[src/rtl/pipe_agent_pkg.sv]
// Shared types and constants for the MAC-side PIPE agent blocks.
package pipe_agent_pkg;

   typedef logic [3:0] pipe_width_t;

   typedef enum logic [3:0] {
      PWR_P0  = 4'd0,
      PWR_P0S = 4'd1,
      PWR_P1  = 4'd2,
      PWR_P2  = 4'd3
   } pipe_power_e;

   typedef enum logic [1:0] {
      OP_POWER  = 2'd0,
      OP_RATE   = 2'd1,
      OP_DETECT = 2'd2,
      OP_RSVD   = 2'd3
   } pipe_cmd_op_e;

   typedef enum logic [1:0] {
      RSP_OK      = 2'd0,
      RSP_TIMEOUT = 2'd1,
      RSP_ILLEGAL = 2'd2
   } pipe_rsp_code_e;

   typedef enum logic [2:0] {
      ST_RESET_WAIT  = 3'd0,
      ST_IDLE        = 3'd1,
      ST_DRIVE       = 3'd2,
      ST_WAIT_STATUS = 3'd3,
      ST_RESP        = 3'd4
   } pipe_seq_state_e;

   localparam logic [2:0] RX_STATUS_DETECTED = 3'b011;

endpackage

[src/rtl/pipe_ctrl_timer.sv]
// Loadable down-counter for the PIPE sequencer's phy_status timeout.
// Expiry is flagged while counting is enabled and the count has reached zero.
module pipe_ctrl_timer #(
   parameter int unsigned W = 11
) (
   input  logic         clk,
   input  logic         reset,
   input  logic         load_i,
   input  logic [W-1:0] load_val_i,
   input  logic         dec_i,
   output logic         expired_o
);

   logic [W-1:0] cnt_q;
   logic [W-1:0] cnt_d;

   // Next count: load has priority, counting stops at zero.
   always_comb begin
      cnt_d = cnt_q;
      if (load_i) begin
         cnt_d = load_val_i;
      end else if (dec_i && (cnt_q != '0)) begin
         cnt_d = cnt_q - W'(1);
      end else begin
         cnt_d = cnt_q;
      end
   end

   // Count register.
   always_ff @(posedge clk or negedge reset) begin
      if (!reset) begin
         cnt_q <= '0;
      end else begin
         cnt_q <= cnt_d;
      end
   end

   assign expired_o = dec_i && (cnt_q == '0);

endmodule

[src/rtl/pipe_ctrl_seq.sv]
// MAC-side PIPE control sequencer: power, rate and receiver-detect commands.
// Define PIPE_CTRL_TIMEOUT_EN to add the phy_status timeout (pipe_ctrl_timer).
module pipe_ctrl_seq
   import pipe_agent_pkg::*;
#(
   parameter int unsigned MAX_RATE       = 4,
   parameter int unsigned TIMEOUT_CYCLES = 1024
) (
   input  logic       clk,
   input  logic       reset,
   input  logic       req_valid,
   output logic       req_ready,
   input  logic [1:0] req_op,
   input  logic [3:0] req_arg,
   output logic       rsp_valid,
   output logic [1:0] rsp_code,
   output logic       rsp_detected,
   input  logic       phy_status,
   input  logic [2:0] rx_status,
   output logic [3:0] power_down,
   output logic [3:0] rate,
   output logic       tx_detect_rx
);

   localparam pipe_width_t MAX_RATE_W = pipe_width_t'(MAX_RATE);

   pipe_seq_state_e state_q, state_d;
   pipe_cmd_op_e    op_q, op_d, op_s;
   pipe_width_t     pd_q, pd_d, rate_q, rate_d;
   pipe_rsp_code_e  code_q, code_d;
   logic            txd_q, txd_d, det_q, det_d;
   logic            rsp_valid_q, req_ready_q;
   logic            illegal_s, noop_s, timer_load_s, timer_expired_s;

   // Command classification against the PIPE values currently driven.
   always_comb begin
      op_s      = pipe_cmd_op_e'(req_op);
      illegal_s = 1'b0;
      noop_s    = 1'b0;
      case (op_s)
         OP_POWER: begin
            illegal_s = (req_arg > 4'd3);
            noop_s    = (req_arg == pd_q);
         end
         OP_RATE: begin
            illegal_s = (req_arg > MAX_RATE_W) || ((pd_q != PWR_P0) && (pd_q != PWR_P1));
            noop_s    = (req_arg == rate_q);
         end
         OP_DETECT: begin
            illegal_s = (pd_q != PWR_P1);
            noop_s    = 1'b0;
         end
         default: begin
            illegal_s = 1'b1;
            noop_s    = 1'b0;
         end
      endcase
   end

   // Sequencer next state; PIPE outputs change on the accept edge so they are visible in DRIVE.
   always_comb begin
      state_d      = state_q;
      op_d         = op_q;
      pd_d         = pd_q;
      rate_d       = rate_q;
      txd_d        = txd_q;
      code_d       = code_q;
      det_d        = det_q;
      timer_load_s = 1'b0;
      case (state_q)
         ST_RESET_WAIT: begin
            if (!phy_status) state_d = ST_IDLE;
            else             state_d = ST_RESET_WAIT;
         end
         ST_IDLE: begin
            if (req_valid) begin
               op_d = op_s;
               if (illegal_s || noop_s) begin
                  state_d = ST_RESP;
                  code_d  = illegal_s ? RSP_ILLEGAL : RSP_OK;
                  det_d   = 1'b0;
               end else begin
                  state_d = ST_DRIVE;
                  case (op_s)
                     OP_POWER:  pd_d   = req_arg;
                     OP_RATE:   rate_d = req_arg;
                     OP_DETECT: txd_d  = 1'b1;
                     default:   txd_d  = txd_q;
                  endcase
               end
            end else begin
               state_d = ST_IDLE;
            end
         end
         ST_DRIVE: begin
            state_d      = ST_WAIT_STATUS;
            timer_load_s = 1'b1;
         end
         ST_WAIT_STATUS: begin
            // A status on the expiry cycle still completes OK.
            if (phy_status) begin
               state_d = ST_RESP;
               code_d  = RSP_OK;
               det_d   = (op_q == OP_DETECT) && (rx_status == RX_STATUS_DETECTED);
               txd_d   = 1'b0;
            end else if (timer_expired_s) begin
               state_d = ST_RESP;
               code_d  = RSP_TIMEOUT;
               det_d   = 1'b0;
               txd_d   = 1'b0;
            end else begin
               state_d = ST_WAIT_STATUS;
            end
         end
         ST_RESP:  state_d = ST_IDLE;
         default:  state_d = ST_RESET_WAIT;
      endcase
   end

   // State and output registers.
   always_ff @(posedge clk or negedge reset) begin
      if (!reset) begin
         state_q     <= ST_RESET_WAIT;
         op_q        <= OP_POWER;
         pd_q        <= PWR_P1;
         rate_q      <= 4'd0;
         txd_q       <= 1'b0;
         code_q      <= RSP_OK;
         det_q       <= 1'b0;
         rsp_valid_q <= 1'b0;
         req_ready_q <= 1'b0;
      end else begin
         state_q     <= state_d;
         op_q        <= op_d;
         pd_q        <= pd_d;
         rate_q      <= rate_d;
         txd_q       <= txd_d;
         code_q      <= code_d;
         det_q       <= det_d;
         rsp_valid_q <= (state_d == ST_RESP);
         req_ready_q <= (state_d == ST_IDLE);
      end
   end

`ifdef PIPE_CTRL_TIMEOUT_EN
   localparam int unsigned TMR_W = $clog2(TIMEOUT_CYCLES + 1);

   pipe_ctrl_timer #(.W(TMR_W)) u_timer (
      .clk        (clk),
      .reset      (reset),
      .load_i     (timer_load_s),
      .load_val_i (TMR_W'(TIMEOUT_CYCLES)),
      .dec_i      (state_q == ST_WAIT_STATUS),
      .expired_o  (timer_expired_s)
   );
`else
   // Without the timer the timeout setting and load strobe have no effect.
   logic unused_timeout_s;
   assign unused_timeout_s = timer_load_s ^ (TIMEOUT_CYCLES == 32'd0);
   assign timer_expired_s  = 1'b0;
`endif

   assign req_ready    = req_ready_q;
   assign rsp_valid    = rsp_valid_q;
   assign rsp_code     = code_q;
   assign rsp_detected = det_q;
   assign power_down   = pd_q;
   assign rate         = rate_q;
   assign tx_detect_rx = txd_q;

endmodule

[config.mk]
export PLATFORM = asap7
export DESIGN_NAME = pipe_ctrl_seq
export DESIGN_NICKNAME = d
export VERILOG_FILES = /design/src/rtl/pipe_agent_pkg.sv /design/src/rtl/pipe_ctrl_timer.sv /design/src/rtl/pipe_ctrl_seq.sv
export SDC_FILE = /design/constraint.sdc
export NUM_CORES = 1
export LEC_CHECK = 0
export BUFFER_PORTS_ARGS = -buffer_cell BUFx4_ASAP7_75t_R
export CAP_MARGIN = 0
export CORE_MARGIN = 2
export CORE_UTILIZATION = 38
export CORNER = WC
export DETAILED_ROUTE_END_ITERATION = 12
export HOLD_SLACK_MARGIN = 6.0
export SETUP_SLACK_MARGIN = 5.0
export SLEW_MARGIN = 10
export SYNTH_ARGS = -nofsm -noshare
export SYNTH_HDL_FRONTEND = slang
export SYNTH_SLANG_ARGS = --single-unit
[constraint.sdc]
# times in ps, capacitances in fF
create_clock -name clk -period 1290 [get_ports clk]
set_input_delay 387 -clock clk [delete_from_list [all_inputs] [get_ports clk]]
set_output_delay 387 -clock clk [all_outputs]
set_load 5 [all_outputs]
* Yosys cells after proc, flatten, opt, wreduce, memory -nomap -nowiden
Index checks and enable logic that the tools add are counted.
** Cells by class
- Magnitude comparators :: 2
- Equal/unequal tests :: 18
- Mux-type cells :: 21
- Bitwise logic cells :: 1
- Reduce and logical (&&, ||, !) cells :: 13
** Operators with widths (count)
- 3-bit one-hot mux with 5 select lines :: 1
- 4-bit AND reduction :: 3
- 3-bit by 2-bit equality test with 1-bit output (second input constant) :: 3
- 3-bit two-way mux :: 3
- 4-bit equality test :: 2
- 1-bit two-way mux :: 8
- 2-bit two-way mux :: 4
- 2-bit inequality test (second input constant) :: 4
- 3-bit by 1-bit equality test with 1-bit output (second input constant) :: 2
- 3-bit equality test (second input constant) :: 2
- 1-bit one-hot mux with 2 select lines :: 3
- 5-bit AND reduction :: 1
- 2-bit equality test (second input constant) :: 2
- 4-bit by 2-bit > comparator with 1-bit output (second input constant) :: 1
- 4-bit by 3-bit > comparator with 1-bit output (second input constant) :: 1
- 4-bit by 2-bit inequality test with 1-bit output (second input constant) :: 1
- 2-bit one-hot mux with 2 select lines :: 1
- 4-bit nonzero test :: 1
- 3-bit zero test :: 1
- 1-bit one-hot mux with 3 select lines :: 1
- 2-bit by 1-bit equality test with 1-bit output (second input constant) :: 1
- 1-bit logical AND :: 2
- 2-bit zero test :: 1
- 1-bit logical OR :: 2
- 4 further kinds :: 4
** Word-level totals
- Bits in registers :: 19
- Output and inout bits :: 14
- Word-level logic and storage cells :: 64

* Longest topological paths before layout
Gate-level depths: netlist of run 1.
- Depth after elaboration :: 9
- Gate-level depth with buffers :: 9
- Depth with buffers taken out :: 7

* Worst setup path before layout of run 1
No wires, ideal clock.
- Kind :: input -> register
- From :: in req_op[0]
- To :: reg pd_q[0], in the netlist power_down[0]
- Arrival :: 708.1 ps
- Setup slack :: 547.5 ps
- Cell stages on the path :: 9
- Path buffers :: 2
- Cell sequence :: BUFx6f > AND2x4 > AO21x1 > XNOR2x1 > OR4x1 > OA31x2 > BUFx6f > NAND3x2 > AO21x2
** On the way
- Longest elaborated chain between the ends :: 5
** Ends and longest elaborated chain
- start, declared :: RTL line pipe_ctrl_seq.sv:13 : input logic [1:0] req_op,
- 2-bit equality test (tied with other cells) :: RTL line pipe_ctrl_seq.sv:40 : case (op_s)
- 1-bit one-hot mux with 3 select lines / 1-bit one-hot mux with 2 select lines (equally long branches) :: RTL line pipe_ctrl_seq.sv:40
- 1-bit logical OR :: RTL line pipe_ctrl_seq.sv:78 : if (illegal_s || noop_s) begin
- 1-bit NOT (no source line)
- 4-bit AND reduction (no source line) *
- end signal, assigned :: RTL line pipe_ctrl_seq.sv:135 : pd_q <= pd_d;
- end, declared :: RTL line pipe_ctrl_seq.sv:29 : pipe_width_t pd_q, pd_d, rate_q, rate_d;
Every way passes the cells marked *; elsewhere a longest branch is shown, timed or not.
A chain may end at the register's enable or synchronous reset.

* Worst setup path in the final report of run 1
- From :: in req_op[1]
- To :: reg pd_q[0], in the netlist power_down[0]
Same word-level chain as after synthesis.

==> results of run 1 <==
## layer usage
layer  GRT usage  up-vias  wire (um)
M1             -      422          -
M2       0.06585      602        107
M3       0.07648       56        149
M4       0.01948       18         30
M5       0.01800        0         19
M6             0        0          0
M7             0        -          0
## kinds of logic after synthesis
family	Yosys count
other cells	2
buf+inv	28
compound gates	28
flops	17
simple gates	33
xor+xnor	3
## cell type report
cell class	instances	area, um^2	share of cell area
Multi-Input combinational cell	64	6.765	0.3499
Sequential cell	17	6.444	0.3333
Timing Repair Buffer	25	2.552	0.1320
Tap cell	44	1.283	0.06636
Inverter	24	1.079	0.05581
Tie cell	18	0.7873	0.04072
Clock buffer	4	0.4228	0.02187
## cells in the final DEF, fill, tap and decap left out, types with 2 or more instances in the layout
cell type and count:
INVx1_ASAP7_75t_R 23, OA211x2_ASAP7_75t_R 2, XNOR2x2_ASAP7_75t_R 2, TIEHIx1_ASAP7_75t_R 17, AO21x2_ASAP7_75t_R 2, AND2x2_ASAP7_75t_R 5
AO21x1_ASAP7_75t_R 14, BUFx2_ASAP7_75t_R 3, DFFASRHQNx1_ASAP7_75t_R 17, BUFx4_ASAP7_75t_R 25, AND3x1_ASAP7_75t_R 9, AND4x1_ASAP7_75t_R 5
NOR2x1_ASAP7_75t_R 6, OA21x2_ASAP7_75t_R 6
## sequential cells by signal, indices dropped and copies added, names as in the netlist
register / cells
tx_detect_rx: 1
op_q: 2
rsp_detected: 1
power_down: 4
rate: 4
rsp_code: 1
rsp_valid: 1
req_ready: 1
state_q: 2
## worst max-delay path by stage
stage,from,end,cells past startpoint
3_3_place_gp,req_op[1],power_down[0],8
3_5_place_dp,req_op[1],power_down[0],8
5_1_grt,req_op[1],power_down[0],8
2_1_floorplan,req_op[0],power_down[0],9
4_1_cts,req_op[1],power_down[0],8
6_report,req_op[1],power_down[0],8
## power breakdown
group	internal (mW)	leakage, nW	switching [mW]
Sequential	0.0173	37.4	0.00302
Clock	0.00441	7.07	0.00386
Combinational	0.0152	150	0.0170
Total	0.0369	194	0.0239
==> qor.tcl, run 1 <==
set qor(pwr_density_cell_nw_per_um2) 3154
set qor(post-synth-top-count-cell) {INVx1_ASAP7_75t_R}
set qor(cpMaxStageDelayCell) {OA31x2_ASAP7_75t_R}
set qor(ys_ff_latch) 17
set qor(timing.critical_path.slowest_cell_delay_ps) 65
set qor(synth-compound-area-share) 0.1939
set qor(yosys_most_used_dff) {DFFASRHQNx1_ASAP7_75t_R}
set qor(cts_resized) 0
set qor(timing.final.max_slew_violations) 0
set qor(cts_setup_buffers) 0
set qor(io-pin-count) 27
set qor(outcome) {finished clean}
set qor(via_count_of_the_first_global_routing_pass) 1060
set qor(timing.critical_path.to_type) {flip-flop}
set qor(fmax_mhz) 1381
set qor(critical_path.startpoint_type) {input port}
set qor(synth.yosys.warnings) 1
set qor(pnr_worst_setup_slack_ps) 565.9
set qor(htree_num_levels) 1
set qor(width_of_the_die_um) 10.24
set qor(starting_utilization_of_the_core_area) 0.4051
set qor(timing.critical_path.fanout_max) 11
set qor(max_cap_viol_count) 0
set qor(rrSetupSlack_ps) 833
set qor(grt_pass1_wl_um) 479
set qor(cts.root.buffer_cell) {BUFx2_ASAP7_75t_R}
set qor(synthAdderAreaFrac) 0
set qor(placeableCoreArea_um2) 36.57
set qor(number_of_library_cell_types_mapped_by_synthesis) 29
set qor(detail_route.vias_per_cell) 5.602
set qor(holdCritStartpoint) {power_down[1]}
set qor(path_buf_inv) 2
set qor(worstHoldPathType) {reg -> reg}
set qor(syn_inst) 111
set qor(first_pass_detailed_route_iteration_total) 2
set qor(dpl.cell_count) 192
set qor(synth_comb_area_leader) {simple AND/OR/NAND/NOR gates}
set qor(globalRouteTotalUtil) 0.03685
set qor(synth_simple_gate_area_share) 0.2293
set qor(cp_top_family) {simple AND/OR/NAND/NOR gates}
set qor(post_route_cells_drive_above_1_share) 0.3421
set qor(worstReg2RegEnd) {rate[0]}
set qor(hold_end) {power_down[1]}
set qor(final.min_clock_period_ps) 724.1
set qor(dp_slack_ps) 494.1
set qor(synth-async-reset-ratio) 1.000
set qor(hold_slack_ps) 91.29
set qor(timing.final.setup_violations) 0
set qor(yosysSeqAreaShare) 0.4350
set qor(globalRouteOverflowTotal) 0
set qor(floorplan.die_area_um2) 104.9
set qor(timing_worst_slew_pin_value_ps) 169.7
set qor(routed-via-count) 1098
set qor(synthTopCellsByCount) {INVx1_ASAP7_75t_R, DFFASRHQNx1_ASAP7_75t_R, AO21x1_ASAP7_75t_R, AND3x1_ASAP7_75t_R}
set qor(grt_setup_unrepaired) {no}
set qor(drt_wl_total_um) 306
set qor(clk_transition_reported_paths_ps) 49
set qor(area_share_of_the_leading_cell_type_in_the_synthesized_netlist) 0.4350
set qor(critPathArrivalTime_ps) 765
set qor(post-route-period-util) 0.5613
set qor(nNetsFinal) 166
set qor(pin_count_of_the_biggest_net_entering_global_routing) 18
set qor(design_power_total_mw) 0.06098
set qor(antenna_violating_nets_post_route) 0
set qor(syn-cell-area_um2) 14.81
set qor(post_drt_wl_per_cell_um) 1.561
set qor(cell_types_with_the_largest_area_share_after_synthesis) {DFFASRHQNx1_ASAP7_75t_R, AO21x1_ASAP7_75t_R, INVx1_ASAP7_75t_R}
set qor(synth.avg_cell_area_um2) 0.1335
set qor(series_of_cell_instances_along_the_critical_path) {BUFx4 > INVx1 > AND3x1 > NOR3x1 > OR4x1 > OA31x2 > NAND3x2 > AO21x2}
set qor(ctsHoldBuffers) 0
set qor(setup.worst_path.class) {in -> reg}
set qor(initialDrtViolationCount) 12
set qor(worst_r2r_startpoint) {state_q[0]}
set qor(fin_area_um2) 19.33
set qor(antenna-diode-count) 0
set qor(worst_skew_pair.late_latency_ps) 67
set qor(post-synth-top-area-cell) {DFFASRHQNx1_ASAP7_75t_R}
set qor(fp.dieH_um) 10.24
set qor(final_hpwl_dp_um) 252
set qor(clock_tree.buffer_depth) 2
set qor(final.setup.tns_ps) 0
set qor(post_layout_nonfiller_instances) 196
set qor(r2r_cells) 5
set qor(cellLeakagePower_nw) 194.0
set qor(final_hold_viol_count) 0
set qor(cts_num_sinks) 17
set qor(syn_to_final_growth_pct) 30.51
set qor(synthXorXnorAreaFrac) 0.03346
set qor(count_of_input_and_output_buffers) 25
set qor(cells_on_worst_hold_path) 1
set qor(cts_tree) {done}
set qor(dpl_cell_area_um2) 18.91
set qor(fin_util) 0.5287
set qor(row_count) 22
set qor(slew_headroom) 0.4697
set qor(cts_inserted_buffers) 3
set qor(cp.required_ps) 1331
set qor(finClkSkew_ps) 7.528
set qor(n_fill_cell) 215
set qor(gp_congestion) 0.5041
set qor(vdd.ir_drop.worst_uv) 708.7
set qor(remaining_drc_errors) 0
Power figures use the tool's default switching activity.
==> run 2, diff against run 1 <==
clock period = 630 ps   (was 1290 ps; I/O delays follow)
==> run 2 against run 1 <==
Hold slack got worse by 1.3 ps. Clock skew decreased by 1.2 ps. Routed wire length increased by 0.65%. Critical path depth unchanged. Clock power increased by 100%. First-iteration DRC count decreased by 33%. Sequential share of layout area decreased by 0.13 points. Global-route usage increased by 0.19 points. Count of clock-buffer cells in the layout unchanged. Sequential power increased by 110%. Largest cell class unchanged. Highest routed layer unchanged.
==> qor.tcl, run 2 (synthesis gave the netlist of run 1 again) <==
set qor(io-pin-count) 27 ;# unchanged
set qor(worstHoldPathType) {reg -> reg} ;# unchanged
set qor(final_hold_viol_count) 0 ;# unchanged
set qor(cts_inserted_buffers) 3 ;# unchanged
set qor(fp.dieH_um) 10.24 ;# unchanged
set qor(starting_utilization_of_the_core_area) 0.4051 ;# unchanged
set qor(first_pass_detailed_route_iteration_total) 4 ;# was 2
set qor(grt_pass1_wl_um) 500 ;# was 479 um
set qor(critPathArrivalTime_ps) 563 ;# was 765 ps
set qor(width_of_the_die_um) 10.24 ;# unchanged
set qor(rrSetupSlack_ps) 182 ;# was 833 ps
set qor(grt_setup_unrepaired) {no} ;# unchanged
set qor(globalRouteTotalUtil) 0.03878 ;# was 0.03685
set qor(final.setup.tns_ps) 0 ;# unchanged
set qor(clock_tree.buffer_depth) 2 ;# unchanged
set qor(cts_tree) {done} ;# unchanged
set qor(slew_headroom) 0.7391 ;# was 0.4697
set qor(most-common-layout-cells) {BUFx4_ASAP7_75t_R, INVx1_ASAP7_75t_R, DFFASRHQNx1_ASAP7_75t_R, TIEHIx1_ASAP7_75t_R, AO21x1_ASAP7_75t_R} ;# unchanged
set qor(fmax_mhz) 1911
set qor(final.min_clock_period_ps) 523.3
set qor(pwr_density_cell_nw_per_um2) 6460 ;# was 3154 nW/um^2
set qor(dp_slack_ps) 34.44 ;# was 494.1 ps
set qor(timing.final.max_slew_violations) 0 ;# unchanged
set qor(gp_congestion) 0.5052 ;# was 0.5041
set qor(cells_on_worst_hold_path) 1 ;# unchanged
set qor(fin_util) 0.5307 ;# was 0.5287
set qor(cts.root.buffer_cell) {BUFx2_ASAP7_75t_R} ;# unchanged
set qor(antenna_violating_nets_post_route) 0 ;# unchanged
set qor(ctsHoldBuffers) 0 ;# unchanged
set qor(via_count_of_the_first_global_routing_pass) 1070 ;# was 1,060
set qor(cp.required_ps) 670 ;# was 1331 ps
set qor(count_of_input_and_output_buffers) 25 ;# unchanged
set qor(most_frequent_standard_cell_in_the_layout_excluding_fill_and_tap_cells) {BUFx4_ASAP7_75t_R} ;# unchanged
set qor(row_count) 22 ;# unchanged
set qor(antenna-diode-count) 0 ;# unchanged
set qor(cts_num_sinks) 17 ;# unchanged
set qor(cts_resized) 0 ;# unchanged
set qor(htree_num_levels) 1 ;# unchanged
set qor(vdd.ir_drop.worst_uv) 1454 ;# was 708.7 uV
set qor(setup.worst_path.class) {in -> reg} ;# unchanged
set qor(syn_to_final_growth_pct) 31.01 ;# was 30.51%
set qor(critical_path.startpoint_type) {input port} ;# unchanged
set qor(hold_slack_ps) 90.03 ;# was 91.29 ps
set qor(initialDrtViolationCount) 8 ;# was 12
set qor(remaining_drc_errors) 0 ;# unchanged
set qor(clk_transition_reported_paths_ps) 48 ;# was 49 ps
set qor(worst_r2r_startpoint) {rate[1]} ;# was state_q[0]
set qor(cellLeakagePower_nw) 195.6 ;# was 194.0 nW
set qor(final_hpwl_dp_um) 258.7 ;# was 252 um
set qor(pin_count_of_the_biggest_net_entering_global_routing) 18 ;# unchanged
set qor(pnr_worst_setup_slack_ps) 106.7 ;# was 565.9 ps
set qor(hold_end) {power_down[1]} ;# unchanged
set qor(finClkSkew_ps) 6.289 ;# was 7.528 ps
set qor(post-route-period-util) 0.8306
set qor(placeableCoreArea_um2) 36.57 ;# unchanged
set qor(timing.critical_path.to_type) {flip-flop} ;# unchanged
set qor(timing_worst_slew_pin_value_ps) 83.48 ;# was 169.7 ps
set qor(nNetsFinal) 167 ;# was 166
set qor(detail_route.vias_per_cell) 5.553 ;# was 5.602
set qor(worst_skew_pair.late_latency_ps) 66 ;# was 67 ps
set qor(globalRouteOverflowTotal) 0 ;# unchanged
set qor(timing.final.setup_violations) 0 ;# unchanged
set qor(timing.critical_path.fanout_max) 11 ;# unchanged
set qor(routed-via-count) 1094 ;# was 1,098
set qor(outcome) {finished clean} ;# unchanged
set qor(max_cap_viol_count) 0 ;# unchanged
set qor(drt_wl_total_um) 308 ;# was 306 um
set qor(design_power_total_mw) 0.1254 ;# was 0.06098 mW
set qor(worstReg2RegEnd) {power_down[0]} ;# was rate[0]
set qor(post_drt_wl_per_cell_um) 1.563 ;# was 1.561 um
set qor(floorplan.die_area_um2) 104.9 ;# unchanged
set qor(cts_setup_buffers) 0 ;# unchanged
set qor(holdCritStartpoint) {power_down[1]} ;# unchanged
set qor(r2r_cells) 7 ;# was 5
set qor(post_route_cells_drive_above_1_share) 0.3464 ;# was 0.3421
==> run 2: cell types whose count changed in the layout (fill, tap and decap cells not counted) <==
cell               change
BUFx2_ASAP7_75t_R      +1
==> run 2: critical path: stages <==
cell and delay (ps):
BUFx4_ASAP7_75t_R 42, INVx1_ASAP7_75t_R 38, AND3x1_ASAP7_75t_R 53, NOR3x1_ASAP7_75t_R 24, OR4x1_ASAP7_75t_R 63, OA31x2_ASAP7_75t_R 65
NAND3x2_ASAP7_75t_R 46, AO21x2_ASAP7_75t_R 40
==> run 2: per-layer routing <==
layer / part of all wire / GRT usage / vias up / routed length (um)
M3: 0.50 / 0.08011 / 65 / 153
M7: 0 / 0 / - / 0
M2: 0.34 / 0.07183 / 585 / 106
M5: 0.058 / 0.01841 / 0 / 18
M4: 0.097 / 0.01868 / 20 / 30
M6: 0 / 0 / 0 / 0
M1: - / - / 424 / -
==> run 2: worst max path at each step <==
stage                         start            end
after floorplan           req_op[0]  power_down[0]
after global placement    req_op[1]  power_down[0]
after detailed placement  req_op[1]  power_down[0]
after CTS                 req_op[1]  power_down[0]
after global routing      req_op[1]  power_down[0]
final                     req_op[1]  power_down[0]
==> run 2: metrics by stage <==
step	cells	instance area, um^2
2_1_floorplan	127	15.51
3_3_place_gp	193	18.98
3_5_place_dp	193	18.98
4_1_cts	197	19.41
5_1_grt	197	19.41
6_report	197	19.41
==> run 2: final cells by class <==
cell class	count	area, um^2
Tap cell	44	1.283
Fill cell	218	17.16
Clock buffer	4	0.4228
Tie cell	18	0.7873
Sequential cell	17	6.444
Timing Repair Buffer	26	2.624
Multi-Input combinational cell	64	6.765
Inverter	24	1.079
==> run 2: power breakdown <==
part / internal [mW] / switching [mW] / leakage, nW
logic: 0.0315 / 0.0349 / 151
registers: 0.0355 / 0.00631 / 37.4
clock network: 0.00902 / 0.00789 / 7.07
total: 0.0760 / 0.0491 / 196
==> run 3, diff against run 2 <==
ABC_AREA = 1   (was default)
clock period = 460 ps   (was 630 ps; I/O delays follow)
==> run 3 against run 2 <==
Hold slack got worse by 21 ps. Count of clock-buffer cells in the layout did not move. Non-clock buffer count rose by 14. Routed wire length rose by 24%. Synthesized cell count rose by 29%. Cell area rose by 25%. Utilization fell by 1.0 points. Highest routed layer unchanged.
==> qor.tcl, run 3 <==
set qor(setup.worst_path.class) {reg -> out} ;# was in -> reg
set qor(gr-usage-m3) 0.07642 ;# was 0.08011
set qor(cpMaxStageDelayCell) {DFFASRHQNx1_ASAP7_75t_R} ;# was OA31x2_ASAP7_75t_R
set qor(hold_slack_ps) 68.57 ;# was 90.03 ps
set qor(critical_path.startpoint_type) {flip-flop} ;# was input port
set qor(dp_slack_ps) -32.36 ;# was 34.44 ps
set qor(cts_setup_buffers) 0 ;# unchanged
set qor(sw_frac_of_total) 0.4409 ;# was 0.3920
set qor(netSwitchingPower_mw) 0.07037 ;# was 0.04914 mW
set qor(fmax_mhz) 2368
set qor(cts.root.buffer_cell) {BUFx2_ASAP7_75t_R} ;# unchanged
set qor(ctsHoldBuffers) 0 ;# unchanged
set qor(drt_wl_total_um) 383 ;# was 308 um
set qor(final.min_clock_period_ps) 422.3
set qor(pwr_density_cell_nw_per_um2) 6570 ;# was 6460 nW/um^2
set qor(synthAdderAreaFrac) 0 ;# unchanged
set qor(initialDrtViolationCount) 18 ;# was 8
set qor(cellLeakagePower_nw) 255.1 ;# was 195.6 nW
set qor(synthXorXnorAreaFrac) 0 ;# was 0.03346
set qor(timing.critical_path.to_type) {primary output} ;# was flip-flop
set qor(cts_inserted_buffers) 3 ;# unchanged
set qor(htree_num_levels) 1 ;# unchanged
set qor(rrSetupSlack_ps) 44 ;# was 182 ps
set qor(post_drt_wl_per_cell_um) 1.544 ;# was 1.563 um
set qor(cts_num_sinks) 17 ;# unchanged
set qor(row_count) 25 ;# was 22
set qor(first_pass_detailed_route_iteration_total) 2 ;# was 4
set qor(synth.avg_cell_area_um2) 0.1295 ;# was 0.1335 um^2
set qor(post-synth-top-area-cell) {DFFASRHQNx1_ASAP7_75t_R} ;# unchanged
set qor(final_hold_viol_count) 0 ;# unchanged
set qor(antenna-diode-count) 0 ;# unchanged
set qor(worst_skew_pair.late_latency_ps) 68 ;# was 66 ps
set qor(clock_tree.buffer_depth) 2 ;# unchanged
set qor(routed-via-count) 1323 ;# was 1,094
set qor(synth_comb_area_leader) {simple AND/OR/NAND/NOR gates} ;# unchanged
set qor(synth-compound-area-share) 0.1945 ;# was 0.1939
set qor(grt_setup_unrepaired) {no} ;# unchanged
set qor(timing.critical_path.fanout_max) 3 ;# was 11
set qor(worst_r2r_startpoint) {rate[0]} ;# was rate[1]
set qor(synth_simple_gate_area_share) 0.3315 ;# was 0.2293
set qor(gp_congestion) 0.5203 ;# was 0.5052
set qor(count_of_input_and_output_buffers) 25 ;# unchanged
set qor(number_of_library_cell_types_mapped_by_synthesis) 25 ;# was 29
set qor(max_cap_viol_count) 0 ;# unchanged
set qor(detail_route.vias_per_cell) 5.335 ;# was 5.553
set qor(series_of_cell_instances_along_the_critical_path) {INVx1 > BUFx4} ;# was BUFx4 > INVx1 > AND3x1 > NOR3x1 > OR4x1 > OA31x2 > NAND3x2 > AO21x2
set qor(vdd.ir_drop.worst_uv) 1153 ;# was 1454 uV
set qor(grt_use_m2) 0.08326 ;# was 0.07183
set qor(power_frac_clock) 0.153 ;# was 0.135
set qor(most_frequent_standard_cell_in_the_layout_excluding_fill_and_tap_cells) {BUFx4_ASAP7_75t_R} ;# unchanged
set qor(pnr_worst_setup_slack_ps) 37.73 ;# was 106.7 ps
set qor(cts_resized) 0 ;# unchanged
set qor(gr-max-usage-layer) {M2} ;# was M3
set qor(syn_to_final_growth_pct) 31.18 ;# was 31.01%
set qor(timing_worst_slew_pin_value_ps) 70.99 ;# was 83.48 ps
set qor(clk_transition_reported_paths_ps) 54 ;# was 48 ps
set qor(worstHoldPathType) {in -> async} ;# was reg -> reg
set qor(synth-async-reset-ratio) 1.000 ;# unchanged
set qor(width_of_the_die_um) 10.98 ;# was 10.24 um
set qor(nNetsFinal) 212 ;# was 167
set qor(area_share_of_the_leading_cell_type_in_the_synthesized_netlist) 0.3480 ;# was 0.4350
set qor(comb_power_share) 0.544 ;# was 0.531
set qor(post_route_cells_drive_above_1_share) 0.3333 ;# was 0.3464
set qor(syn_inst) 143 ;# was 111
set qor(fp.dieH_um) 10.98 ;# was 10.24 um
set qor(power.share.sequential) 0.303 ;# was 0.334
set qor(cell_types_with_the_largest_area_share_after_synthesis) {DFFASRHQNx1_ASAP7_75t_R, OAI21x1_ASAP7_75t_R, NAND3x1_ASAP7_75t_R} ;# was DFFASRHQNx1_ASAP7_75t_R, AO21x1_ASAP7_75t_R, INVx1_ASAP7_75t_R
set qor(syn-cell-area_um2) 18.52 ;# was 14.81 um^2
set qor(grt_pass1_wl_um) 617 ;# was 500 um
set qor(timing.final.max_slew_violations) 0 ;# unchanged
set qor(design_power_total_mw) 0.1596 ;# was 0.1254 mW
set qor(floorplan.die_area_um2) 120.6 ;# was 104.9 um^2
set qor(globalRouteOverflowTotal) 0 ;# unchanged
set qor(io-pin-count) 27 ;# unchanged
set qor(cts_tree) {done} ;# unchanged
set qor(slew_headroom) 0.7782 ;# was 0.7391
set qor(outcome) {finished clean} ;# unchanged
set qor(post_layout_nonfiller_instances) 248 ;# was 197
set qor(ys_ff_latch) 17 ;# unchanged
set qor(post-route-period-util) 0.9180
set qor(timing.final.setup_violations) 0 ;# unchanged
set qor(yosys_most_used_dff) {DFFASRHQNx1_ASAP7_75t_R} ;# unchanged
set qor(synthTopCellsByCount) {INVx1_ASAP7_75t_R, DFFASRHQNx1_ASAP7_75t_R, NAND2x1_ASAP7_75t_R, OAI21x1_ASAP7_75t_R, NAND3x1_ASAP7_75t_R} ;# was INVx1_ASAP7_75t_R, DFFASRHQNx1_ASAP7_75t_R, AO21x1_ASAP7_75t_R, AND3x1_ASAP7_75t_R
set qor(yosysSeqAreaShare) 0.3480 ;# was 0.4350
set qor(antenna_violating_nets_post_route) 0 ;# unchanged
set qor(timing.critical_path.from) {rate[0]} ;# was req_op[1]
set qor(fin_util) 0.5206 ;# was 0.5307
set qor(pin_count_of_the_biggest_net_entering_global_routing) 18 ;# unchanged
set qor(via_count_of_the_first_global_routing_pass) 1278 ;# was 1,070
set qor(timing.critical_path.slowest_cell_delay_ps) 114 ;# was 65 ps
set qor(final_hpwl_dp_um) 325.8 ;# was 258.7 um
set qor(grt.m4_usage) 0.02001 ;# was 0.01868
set qor(most-common-layout-cells) {BUFx4_ASAP7_75t_R, INVx1_ASAP7_75t_R, NAND2x1_ASAP7_75t_R, DFFASRHQNx1_ASAP7_75t_R, TIEHIx1_ASAP7_75t_R} ;# was BUFx4_ASAP7_75t_R, INVx1_ASAP7_75t_R, DFFASRHQNx1_ASAP7_75t_R, TIEHIx1_ASAP7_75t_R, AO21x1_ASAP7_75t_R
set qor(internal-power_mw) 0.08897 ;# was 0.07603 mW
set qor(placeableCoreArea_um2) 46.66 ;# was 36.57 um^2
set qor(cp.required_ps) 322 ;# was 670 ps
set qor(critPathArrivalTime_ps) 284 ;# was 563 ps
set qor(dpl.cell_count) 244 ;# was 193
set qor(globalRouteTotalUtil) 0.03953 ;# was 0.03878
set qor(post-synth-top-count-cell) {INVx1_ASAP7_75t_R} ;# unchanged
set qor(remaining_drc_errors) 0 ;# unchanged
set qor(n_fill_cell) 276 ;# was 218
set qor(synth.yosys.warnings) 1 ;# unchanged
set qor(finClkSkew_ps) 6.892 ;# was 6.289 ps
set qor(starting_utilization_of_the_core_area) 0.3969 ;# was 0.4051
==> run 3: cell count changes after synthesis, sizes merged, moves of 3 or more <==
cell,change
NAND2,+20
AO21,-12
XNOR2,-3
NOR2,+5
INV,+6
OA21,-5
NAND3,+9
OAI21,+15
AND4,-4
AOI21,+8
==> run 3: final timing paths <==
path	endpoint	cells after the start
min in group clk	tx_detect_rx	1
setup / recovery	rate[0]	2
setup reg to reg	rsp_code[1]	10
hold / removal	tx_detect_rx	1
hold reg to reg	tx_detect_rx	1
max in group asynchronous	power_down[1]	1
==> run 3: per-stage QoR <==
step | instance area, um^2 | TNS, ps
floorplan | 19.23 | -2.539
global placement | 23.87 | -241.9
detailed placement | 23.87 | -281.8
CTS | 24.29 | 0
global route | 24.29 | 0
finish | 24.29 | 0
==> run 3: power by group through the flow <==
stage / registers, mW / clock network [mW] / logic [mW]
5_1_grt: 0.0487 / 0.0260 / 0.0914
3_3_place_gp: 0.0491 / 0 / 0.0875
2_1_floorplan: 0.0484 / 0 / 0.0654
3_5_place_dp: 0.0493 / 0 / 0.0877
4_1_cts: 0.0483 / 0.0248 / 0.0880
6_report: 0.0483 / 0.0244 / 0.0869
==> run 3: cell families (layout without fill, tap and decap cells) <==
| logic type | after synthesis | after routing |
|---|---|---|
| AND/OR/NAND/NOR | 57 | 57 |
| buffers and inverters | 35 | 74 |
| AO/OA/AOI/OAI | 32 | 32 |
| flip-flops | 17 | 17 |
| other | 2 | 18 |
==> run 3: final cells by class <==
type / count / area, um^2 / share of cell area
timing repair buffer: 40 / 3.820 / 0.1573
tie: 18 / 0.7873 / 0.03241
inverter: 30 / 1.618 / 0.06663
multi-input combinational: 89 / 9.739 / 0.4010
sequential: 17 / 6.444 / 0.2653
tap: 50 / 1.458 / 0.06002
clock buffer: 4 / 0.4228 / 0.01741
==> run 3: worst max-delay path: cells and delay by family, from the launching register on <==
family / cells / cell delay (ps)
DFF: 1 / 114
buffers and inverters: 2 / 103
==> run 3: routing by layer <==
layer	part of all wire	vias up	routed length, um
M6	0	0	0
M3	0.48	43	182
M1	-	539	-
M4	0.084	14	32
M2	0.40	727	154
M7	0	-	0
M5	0.037	0	14
